## config.mk

```make
export PLATFORM = asap7
export DESIGN_NAME = coherency_req_queue
export DESIGN_NICKNAME = d
export VERILOG_FILES = /design/src/rtl/coherency_pkg.sv /design/src/rtl/coherency_req_queue.sv
export SDC_FILE = /design/constraint.sdc
export NUM_CORES = 1
export LEC_CHECK = 0
export BUFFER_PORTS_ARGS = -buffer_cell BUFx4_ASAP7_75t_R
export CAP_MARGIN = 20
export CORE_MARGIN = 1
export CORE_UTILIZATION = 55
export CORNER = BC
export DETAILED_ROUTE_END_ITERATION = 8
export PLACE_DENSITY = 0.76
export SYNTH_ARGS = -nofsm -noshare
export SYNTH_HDL_FRONTEND = slang
export SYNTH_SLANG_ARGS = --single-unit
```

## constraint.sdc

```tcl
# times in ps, capacitances in fF
create_clock -name clk -period 390 [get_ports clk]
set_input_delay 19.5 -clock clk [delete_from_list [all_inputs] [get_ports clk]]
set_output_delay 19.5 -clock clk [all_outputs]
set_load 2 [all_outputs]
```

## src/rtl/coherency_pkg.sv

```systemverilog
// Shared coherency bus definitions: core count, core-ID width
// and the bus request-type encoding.
package coherency_pkg;

    localparam int NUM_CORES = 4;
    localparam int CORE_ID_W = $clog2(NUM_CORES);

    typedef enum logic [1:0] {
        BUS_RD   = 2'b00,
        BUS_RDX  = 2'b01,
        BUS_UPGR = 2'b10,
        BUS_WB   = 2'b11
    } bus_req_e;

endpackage

```

## src/rtl/coherency_req_queue.sv

```systemverilog
// Per-core miss/upgrade request FIFO feeding the coherency bus;
// duplicate requests already queued are absorbed instead of stored.
module coherency_req_queue
    import coherency_pkg::*;
#(
    parameter int CORE_ID    = 0,
    parameter int DEPTH      = 4,
    parameter int ADDR_WIDTH = 64
) (
    input  logic                    clk,
    input  logic                    rst_n,
    input  logic                    enq_valid,
    input  logic [1:0]              enq_type,
    input  logic [ADDR_WIDTH-1:0]   enq_addr,
    output logic                    enq_ready,
    output logic                    req_valid,
    output logic [1:0]              req_type,
    output logic [ADDR_WIDTH-1:0]   req_addr,
    input  logic                    bus_valid,
    input  logic [CORE_ID_W-1:0]    bus_granted_id,
    output logic                    merge_hit,
    output logic [$clog2(DEPTH):0]  count,
    output logic                    grant_err
);

    localparam int PW = $clog2(DEPTH);
    localparam int CW = PW + 1;
    localparam logic [CW-1:0] FULL = CW'(DEPTH);

    logic [1:0]            type_q [DEPTH];
    logic [ADDR_WIDTH-1:0] addr_q [DEPTH];
    logic [PW-1:0]         wr_ptr;
    logic [PW-1:0]         rd_ptr;

    logic granted;
    logic pop;
    logic offer;
    logic dup;
    logic push;

    assign enq_ready = (count != FULL);
    assign req_valid = (count != '0);
    assign req_type  = type_q[rd_ptr];
    assign req_addr  = addr_q[rd_ptr];

    assign granted = bus_valid && (bus_granted_id == CORE_ID_W'(CORE_ID));
    assign pop     = granted && req_valid;
    assign offer   = enq_valid && enq_ready;
    assign push    = offer && !dup;

    // A live slot lies within count entries of the head; the head
    // leaving this cycle cannot absorb a duplicate.
    always_comb begin
        dup = 1'b0;
        for (int j = 0; j < DEPTH; j++) begin
            if (({1'b0, PW'(j) - rd_ptr} < count)
                && (type_q[j] == enq_type)
                && (addr_q[j] == enq_addr)
                && !(pop && (PW'(j) == rd_ptr)))
                dup = 1'b1;
        end
    end

    always_ff @(posedge clk) begin
        if (push) begin
            type_q[wr_ptr] <= enq_type;
            addr_q[wr_ptr] <= enq_addr;
        end
    end

    always_ff @(posedge clk or negedge rst_n) begin
        if (!rst_n) begin
            wr_ptr    <= '0;
            rd_ptr    <= '0;
            count     <= '0;
            merge_hit <= 1'b0;
            grant_err <= 1'b0;
        end else begin
            merge_hit <= offer && dup;
            if (granted && !req_valid)
                grant_err <= 1'b1;
            if (push)
                wr_ptr <= wr_ptr + 1'b1;
            if (pop)
                rd_ptr <= rd_ptr + 1'b1;
            unique case ({push, pop})
                2'b10:   count <= count + 1'b1;
                2'b01:   count <= count - 1'b1;
                default: count <= count;
            endcase
        end
    end

endmodule

```

# Yosys cells after proc, flatten, opt, wreduce, memory -nomap -nowiden
# Memory sizes are Yosys's and may differ from the RTL's.
# Cells that the tools add are included.
# word_totals
register_bits	9
mem_bits_rw	264
inputBits	72
out_inout_bits	73
word_cells	72
memories	2
# mem_list
memory	words	width	read_ports	rd_ports_with_merged_regs	write_ports	line	source
addr_q	4	64	5	0	1	coherency_req_queue.sv:31	logic [ADDR_WIDTH-1:0] addr_q [DEPTH];
type_q	4	2	5	0	1	coherency_req_queue.sv:30	logic [1:0] type_q [DEPTH];
# op_classes
add_sub_neg	8
n_lt_le_gt_ge	4
eq_ne	14
mux	7
reduce_logical	32
# op_table
op	count
$eq 64x64->1	4
$logic_and 1x1->1	22
$lt 2x3->1	4
$eq 2x2->1	4
$logic_not 1->1	6
$mux 1	6
$pmux 3 s2	1
$add 2x1->2 const B	2
$eq 2x2->1 const A	2
$logic_not 2->1	2
$sub 1x2->2 const A	2
$sub 2x2->2 const A	2
$add 3x1->3 const B	1
$ne 3x3->1 const B	1
$reduce_bool 3->1	1
$sub 3x1->3 const B	1
$eq 1x2->1 const A	1
$eq 2x1->1 const B	1
$eq 2x2->1 const B	1
$reduce_bool 2->1	1

# Longest topological paths before layout
# Gate-level depths: netlist (run 1).
# logic_depth
ltp_word	14
ltp_mapped	13
mapped_depth_nobuf	9

# Least setup slack after synthesis (run 1)
# No wires, ideal clock.
# synth_timing
kind	reg2reg
start	reg count[0]
end	mem addr_q[2][39]
setup_time_ps	15.1
arrival_ps	284.4
required_ps	374.9
setup_slack_ps	90.6
path_stages_with_launch	14
path_buffers	4
synth_period_minus_slack_ps	299.4
cell_sequence	DFFASRHQNx1 BUFx6f AND3x4 INVx4 AND5x1 OR5x1 OR5x1 OA222x2 AND4x1 BUFx3 BUFx12f BUFx6f NOR2x1 AO21x2
# synth_between
elab_chain_cells	13
word_cells_on_any_way	36
classes_between	4 x order compare; 1 x eq/ne; 6 x mux; 25 x reduce/logical
# synth_lines
item	line	source
start, declared	coherency_req_queue.sv:22	output logic [$clog2(DEPTH):0] count,
start signal, assigned	coherency_req_queue.sv:87	2'b10: count <= count + 1'b1;
start signal, assigned	coherency_req_queue.sv:88	2'b01: count <= count - 1'b1;
start signal, assigned	coherency_req_queue.sv:89	default: count <= count;
$reduce_bool 3->1 *	coherency_req_queue.sv:42	assign req_valid = (count != '0);
via req_valid	coherency_req_queue.sv:16	output logic req_valid,
$logic_and 1x1->1 *	coherency_req_queue.sv:47	assign pop = granted && req_valid;
$logic_and 1x1->1	coherency_req_queue.sv:59	&& !(pop && (PW'(j) == rd_ptr)))
$logic_not 1->1	coherency_req_queue.sv:59	
$logic_and 1x1->1	coherency_req_queue.sv:59	
$mux 1 (3 in series)	coherency_req_queue.sv:56	if (({1'b0, PW'(j) - rd_ptr} < count)
$mux 1 *	coherency_req_queue.sv:56	
$logic_not 1->1 *	coherency_req_queue.sv:49	assign push = offer && !dup;
$logic_and 1x1->1 *	coherency_req_queue.sv:49	
$mux 1 *	coherency_req_queue.sv:65	if (push) begin
$mux 1 (implied by the code) *	coherency_req_queue.sv:67	addr_q[wr_ptr] <= enq_addr;
end, declared	coherency_req_queue.sv:31	
# Mark *: on every way through the listed nets, which the timed path passes. The rest lies on a longest branch.

# Worst setup path in the final report (run 1)
# layout_timing
start	reg rd_ptr[1]
end	mem addr_q[3][22]
# layout_between
elab_chain_cells	13
word_cells_on_any_way	40
classes_between	4 x add/sub; 4 x order compare; 3 x eq/ne; 6 x mux; 23 x reduce/logical
# layout_lines
item	line	source
start, declared	coherency_req_queue.sv:33	logic [PW-1:0] rd_ptr;
start signal, assigned	coherency_req_queue.sv:85	rd_ptr <= rd_ptr + 1'b1;
$sub 1x2->2	coherency_req_queue.sv:56	
$lt 2x3->1	coherency_req_queue.sv:56	
$logic_and 1x1->1	coherency_req_queue.sv:57	&& (type_q[j] == enq_type)
$logic_and 1x1->1	coherency_req_queue.sv:58	&& (addr_q[j] == enq_addr)
$logic_and 1x1->1	coherency_req_queue.sv:59	
$mux 1 (3 in series)	coherency_req_queue.sv:56	
$mux 1 *	coherency_req_queue.sv:56	
$logic_not 1->1 *	coherency_req_queue.sv:49	
$logic_and 1x1->1 *	coherency_req_queue.sv:49	
$mux 1 *	coherency_req_queue.sv:65	
$mux 1 (implied by the code) *	coherency_req_queue.sv:67	
# Every way passes the cells marked *; elsewhere a longest branch is shown, timed or not.

==> impl_metrics.csv, run 1 <==
group,metric,value,unit
setup_path,worst_setup_path_start_kind,"flip-flop",
placed_design,place.gp.congestion,0.7272,
placed_design,portBuffers,144,
power_and_ir_drop,vdd_drop_max,11520,µV
setup_path,arrival,453,ps
cells_and_area,antenna_cells,0,
yosys,synth_flop_cell,"DFFHQNx1",
yosys,async_reset_ff_share,3.297,%
clock_tree,cts_resized,0,
detailed_routing,first_iter_violations,544,
timing,fin_crit,398.1,ps
floorplan,dieHeight,23.46,µm
detailed_routing,vias_per_cell,8.614,
placed_design,dpl_cell_area,260.6,µm²
timing,final_max_slew_viol_count,0,
global_route,grt_pass1_wl,10590,µm
setup_path,cpMostUsedCell,"OA21x2",
clock_tree,cts_buffer_depth,3,
clock_tree,path_clk_slew,21,ps
cells_and_area,nets,2199,
yosys,seq_area_frac_synth,31.75,%
yosys,ys_types,43,
outcome,status,"complete, but fails checks",
floorplan,core_area,456.1,µm²
floorplan,initial_core_util,55.51,%
timing,tightest_slew,291.3,ps
power_and_ir_drop,power.density,31310,mW/mm²
power_and_ir_drop,leakage,180.0,nW
yosys,syn-instance-count,1962,
global_route,grt_pass1_vias,17050,
cells_and_area,design_area,277.3,µm²
detailed_routing,drc,0,
timing,final-setup-viol-count,11,
floorplan,die_width,23.46,µm
cells_and_area,syn_to_final_growth,9.506,%
setup_path,critPathSlowestCell,"DFFASRHQNx1",
clock_tree,clock-sinks,273,
cells_and_area,fill_cells,2422,
yosys,syn_area,253.2,µm²
global_route,grt_use_total,15.66,%
timing,period_share,102.1,%
global_route,grt_overflow,0,
floorplan,rows,79,
cells_and_area,layout_commonest_cell,"NOR2x1",
setup_path,slowest_delay,65,ps
job,maxCapViolations,0,
setup_path,end_kind,"flip-flop",
clock_tree,cts-root-buf,"BUFx8",
cells_and_area,final_cell_mix,"NOR2x1, DFFHQNx1, AO21x1",
cells_and_area,drive_above_1_share,39.70,%
outcome,violations,"negative setup slack",
timing,relSlewSlack,8.958,%
clock_tree,clkLatencyLatePin,69,ps
clock_tree,htree_num_levels,1,
yosys,synth_area_per_cell,0.1291,µm²
timing,rsz0062_at_grt,"no",
timing,tns,-65.45,ps
detailed_routing,firstDrtPassIters,4,
setup_path,critPathKind,"reg -> reg",
setup_path,path_max_fanout,74,
timing,clock.fmax,2.512,GHz
yosys,ys_ff_latch,273,
yosys,yosysWarnings,1,
detailed_routing,wl_per_cell,3.253,µm
placed_design,hpwlAfterDp,5405,µm
min_path,hold_class,"in -> reg",
timing,hold_viol,0,
setup_path,path_cells,"INVx1 > BUFx3 > AND2x2 > OA21x2 > OR5x1 > OA21x2 > AND4x2 > BUFx24 > NOR2x1 > AO21x1",
detailed_routing,wirelength,7462,µm
detailed_routing,vias,19760,
setup_path,required,445,ps
detailed_routing,final_antenna_net_count,0,
clock_tree,cts_tree,"built",
timing,setup_ws,-8.084,ps
global_route,grt_max_degree,104,
floorplan,ios,145,
timing,fin_worst_skew,8.468,ps
floorplan,die_area,550.2,µm²
clock_tree,numCtsBuffers,16,
## cell usage after synthesis, types with 8 or more instances
| library cell | count | area [µm²] |
|---|---|---|
| AO21x2 | 80 | 8.165 |
| BUFx2 | 113 | 8.238 |
| INVx1 | 86 | 3.762 |
| DFFHQNx1 | 264 | 76.98 |
| NAND2x1 | 98 | 8.573 |
| AO22x1 | 12 | 1.575 |
| BUFx6f | 11 | 1.604 |
| BUFx4f | 11 | 1.283 |
| OR4x1 | 103 | 10.51 |
| OAI21x1 | 62 | 7.232 |
| AND2x2 | 22 | 1.925 |
| OR3x1 | 8 | 0.6998 |
| NOR2x1 | 297 | 25.98 |
| AO21x1 | 262 | 22.92 |
| DFFASRHQNx1 | 9 | 3.412 |
| OR2x2 | 69 | 6.036 |
| OA211x2 | 68 | 7.932 |
| XOR2x2 | 50 | 8.019 |
| OR5x1 | 48 | 5.599 |
| XNOR2x2 | 194 | 31.11 |
| BUFx3 | 35 | 3.062 |
## per-layer routing
layer / part of all wire, % / wire (µm) / global-route usage [%]
M7: 0.29 / 22 / 0.3427
M6: 0.70 / 52 / 0.4440
M5: 4.6 / 345 / 4.351
M4: 16 / 1163 / 5.953
M3: 46 / 3443 / 30.70
M2: 33 / 2436 / 35.24
## where the power goes
group / leakage [nW] / internal (W) / total (W) / switching [W]
sequential: 42.1 / 0.00207 / 0.00281 / 0.000743
clock: 5.85 / 0.000409 / 0.000805 / 0.000396
combinational: 132 / 0.00283 / 0.00506 / 0.00223
## worst paths after layout
kind	start	end	slack, ps	depth (start not counted)
max	rd_ptr[1]	addr_q[3][22]	-8	10
min	enq_addr[10]	addr_q[3][10]	1	4
max reg2reg	rd_ptr[1]	addr_q[3][22]	-8	10
min reg2reg	grant_err	grant_err	49	2
max in group asynchronous	rst_n	count[1]	361	6
min in group asynchronous	rst_n	rd_ptr[0]	13	6
## stage by stage
step | hold slack (ps) | util, % | power (W) | setup slack [ps] | cells
after detailed placement | 28.06 | 57.13 | 0.007747 | 56.49 | 2122
after global routing | 0.07060 | 60.79 | 0.008858 | 2.032 | 2294
after global placement | 27.51 | 57.13 | 0.007706 | 58.91 | 2122
after floorplan | 2.597 | - | 0.006719 | 90.58 | 1970
after CTS | 0.1957 | 60.74 | 0.008567 | 52.47 | 2292
final | 1.270 | 60.79 | 0.008681 | -8.084 | 2294
## critical path: cells and delay by family (launching register included)
kind / cells / cell delay [ps]
simple gates: 4 / 97
buf+inv: 3 / 72
flops: 1 / 65
compound gates: 3 / 58
## sequential cells by signal (all words and copies together), names as in the netlist
signal,count
addr_q,256
count,3
grant_err,1
merge_hit,1
rd_ptr,2
type_q,8
wr_ptr,2
## cell type report
cell class              instances  area, µm²  share of cell area [%]
repair buffers                316      28.99                   10.45
inverters                      87      3.864                   1.393
multi-input cells            1424      153.0                   55.16
flip-flops and latches        273      80.39                   28.99
tie cells                       9     0.3937                  0.1420
clock buffers                  23      5.701                   2.056
well taps                     158      4.607                   1.662
clock inverters                 4     0.3791                  0.1367
## cells by family after synthesis
family	after synthesis	synth area share, %
AOI/OAI and AO/OA	517	20.71
buffers and inverters	264	7.848
other	1	0.01727
and+or+nand+nor	662	24.17
xor gates and xnor gates	244	15.45
DFF	273	31.75
adders and majority gates	1	0.05182
## timing repair
| action | in CTS | in global routing |
|---|---|---|
| setup buffers | 0 | 1 |
| setup endpoints to repair | 0 | 6 |
| endpoints found under the hold margin | 277 | 2 |
| hold buffers | 143 | 1 |
(Power assumes the default switching activity.)
==> run 2, diff against run 1 <==
--- a/config.mk
+++ b/config.mk
@@ -7,11 +7,13 @@
 export LEC_CHECK = 0
 export BUFFER_PORTS_ARGS = -buffer_cell BUFx4_ASAP7_75t_R
 export CAP_MARGIN = 20
+export CELL_PAD_IN_SITES_DETAIL_PLACEMENT = 1
+export CELL_PAD_IN_SITES_GLOBAL_PLACEMENT = 2
 export CORE_MARGIN = 1
-export CORE_UTILIZATION = 55
+export CORE_UTILIZATION = 41
 export CORNER = BC
 export DETAILED_ROUTE_END_ITERATION = 8
-export PLACE_DENSITY = 0.76
+export PLACE_DENSITY_LB_ADDON = 0.15
 export SYNTH_ARGS = -nofsm -noshare
 export SYNTH_HDL_FRONTEND = slang
 export SYNTH_SLANG_ARGS = --single-unit
==> run 2 against run 1 <==
Net effect: the run now ends clean; global-route usage fell by 1.8 points; routed wire length grew 16%; sequential share of layout area down 0.25 points; power rose by 0.96%; clock power up 3.5%; critical path type unchanged; highest routed layer is now M5.
==> impl_metrics.csv, run 2 (same netlist as run 1, synthesis figures left out) <==
group,metric,value,unit
power_and_ir_drop,fin_total_pwr,0.008764,W
detailed_routing,wl_per_cell,3.688,µm
clock_tree,htree_num_levels,1,
setup_path,slowest_delay,66,ps
detailed_routing,drc,0,
min_path,hold_path_depth,4,
global_route,grt_pass1_vias,17220,
setup_path,critPathSlowestCell,"DFFASRHQNx1",
setup_path,worst_setup_path_start_kind,"flip-flop",
global_route,grt_max_degree,109,
min_path,min_from,"enq_addr[30]",
floorplan,die_area,721.0,µm²
floorplan,dieHeight,26.85,µm
timing,rsz0062_at_grt,"no",
cells_and_area,layout_commonest_cell,"NOR2x1",
clock_tree,cts-root-buf,"BUFx8",
timing,relSlewSlack,24.95,%
floorplan,core_area,609.0,µm²
setup_path,crit_family,"simple AND/OR/NAND/NOR gates",
outcome,status,"finished clean",
floorplan,die_width,26.85,µm
timing,hold_viol,0,
setup_path,path_max_fanout,44,
timing,fin_worst_skew,8.796,ps
detailed_routing,firstDrtPassIters,4,
cells_and_area,finalCoreUtilization,45.93,%
floorplan,initial_core_util,41.58,%
setup_path,rrSetupSlack,33,ps
clock_tree,path_clk_slew,14,ps
power_and_ir_drop,power_frac_seq,32.3,%
min_path,whs_endpoint,"addr_q[3][30]",
cells_and_area,largest_reg_flops,256,
setup_path,reg2reg_from,"rd_ptr[1]",
timing,tns,0,ps
power_and_ir_drop,leakage,181.2,nW
timing,final-setup-viol-count,0,
detailed_routing,wirelength,8640,µm
global_route,grt_use_total,13.85,%
power_and_ir_drop,combPwrFrac,58.2,%
cells_and_area,fill_cells,3901,
setup_path,arrival,413,ps
detailed_routing,vias_per_cell,8.388,
detailed_routing,vias,19650,
power_and_ir_drop,vdd_drop_max,6866,µV
cells_and_area,ff_latch_area,80.39,µm²
job,maxCapViolations,0,
power_and_ir_drop,power_frac_clock,9.5,%
setup_path,path_buf_inv,2,
power_and_ir_drop,power.internal,0.005311,W
setup_path,required,446,ps
setup_path,cpMostUsedCell,"OR5x1",
placed_design,hpwlAfterDp,6371,µm
timing,clock.fmax,2.805,GHz
cells_and_area,syn_to_final_growth,10.47,%
global_route,grt_overflow,0,
placed_design,place.gp.congestion,0.6819,
setup_path,rr_worst_depth,9,
cells_and_area,drive_above_1_share,40.44,%
cells_and_area,final_cell_mix,"NOR2x1, DFFHQNx1, AO21x1",
global_route,grt_pass1_wl,11880,µm
detailed_routing,first_iter_violations,449,
floorplan,rows,91,
power_and_ir_drop,power.density,31330,mW/mm²
setup_path,path_cells,"INVx2 > AND5x1 > OR5x1 > OR5x1 > OA222x2 > AND4x2 > BUFx6f > NOR2x1 > AO21x1",
cells_and_area,antenna_cells,0,
timing,final_max_slew_viol_count,0,
cells_and_area,nets,2224,
clock_tree,clock-sinks,273,
timing,fin_crit,356.6,ps
timing,tightest_slew,240.2,ps
setup_path,critPathKind,"reg -> reg",
cells_and_area,regMostFlops,"addr_q",
cells_and_area,multiInputGateArea,153.0,µm²
timing,period_share,91.43,%
power_and_ir_drop,switchingPower,0.003453,W
cells_and_area,top_regs,"addr_q (256), type_q (8), count (3)",
clock_tree,clkLatencyLatePin,70,ps
setup_path,crit_cells,9,
detailed_routing,final_antenna_net_count,0,
placed_design,portBuffers,144,
setup_path,r2r-end,"addr_q[3][1]",
clock_tree,numCtsBuffers,17,
clock_tree,cts_buffer_depth,3,
setup_path,end_kind,"flip-flop",
timing,whs,4.156,ps
min_path,hold_class,"in -> reg",
floorplan,ios,145,
clock_tree,cts_tree,"built",
power_and_ir_drop,switching_share,39.40,%
==> run 2: changes by cell type in the layout (fill, tap and decap cells not counted) <==
cell / before / now
INVx1: 85 / 84
INVx6: 2 / 0
INVx5: 0 / 1
BUFx4: 144 / 145
BUFx3: 15 / 29
BUFx2: 147 / 155
BUFx12: 1 / 2
BUFx24: 2 / 0
BUFx4f: 2 / 3
INVx3: 2 / 4
INVx2: 1 / 2
BUFx16f: 14 / 15
==> run 2: worst max-delay path by stage <==
stage / end / from / slack, ps
final: addr_q[3][1] / rd_ptr[1] / 33
after global routing: req_addr[33] / rd_ptr[0] / 26
after CTS: req_addr[28] / rd_ptr[0] / 6
after detailed placement: addr_q[1][36] / rd_ptr[0] / 46
after global placement: addr_q[0][44] / rd_ptr[0] / 52
after floorplan: addr_q[2][39] / count[0] / 91
==> run 2: layout make-up <==
type | instances | share of cell area [%]
clock buffers | 23 | 2.111
tie cells | 9 | 0.1407
repair buffers | 340 | 10.90
multi-input cells | 1424 | 54.68
clock inverters | 5 | 0.1407
flip-flops and latches | 273 | 28.74
inverters | 87 | 1.387
well taps | 182 | 1.897
==> run 2: per-layer routing <==
layer  vias up  GRT usage, %  part of all wire, %  wire (µm)
M1        7019             -                    -          -
M7           -             0                    0          0
M2       11220         32.52                   40       3448
M3        1232         27.74                   47       4070
M6           0             0                    0          0
M5           0         2.586                  2.9        248
M4         178         4.545                   10        873
==> run 2: tightest hold or removal path, stage by stage <==
cell,delay (ps)
BUFx2,10
BUFx4,20
BUFx2,17
AO21x1,15
==> run 2: power by group through the flow <==
| stage | Clock [W] | Combinational, W | Sequential, W |
|---|---|---|---|
| floorplan | 0 | 0.00399 | 0.00273 |
| global placement | 0 | 0.00497 | 0.00286 |
| detailed placement | 0 | 0.00500 | 0.00287 |
| CTS | 0.000836 | 0.00507 | 0.00283 |
| global route | 0.000867 | 0.00526 | 0.00286 |
| finish | 0.000833 | 0.00510 | 0.00283 |
==> run 2: per-stage QoR <==
step	instances	worst slack [ps]	instance area, µm²
after detailed placement	2158	46.05	261.7
after CTS	2340	5.948	279.2
final	2343	33.43	279.7
after floorplan	1970	90.58	253.6
after global routing	2343	26.40	279.7
after global placement	2158	52.11	261.7
==> run 2: repair_timing <==
action,4_1_cts,5_1_grt
hold buffers,154,0
setup buffers,0,2
resized for setup,0,1
endpoints found under the hold margin,278,0
setup endpoints to repair,0,14
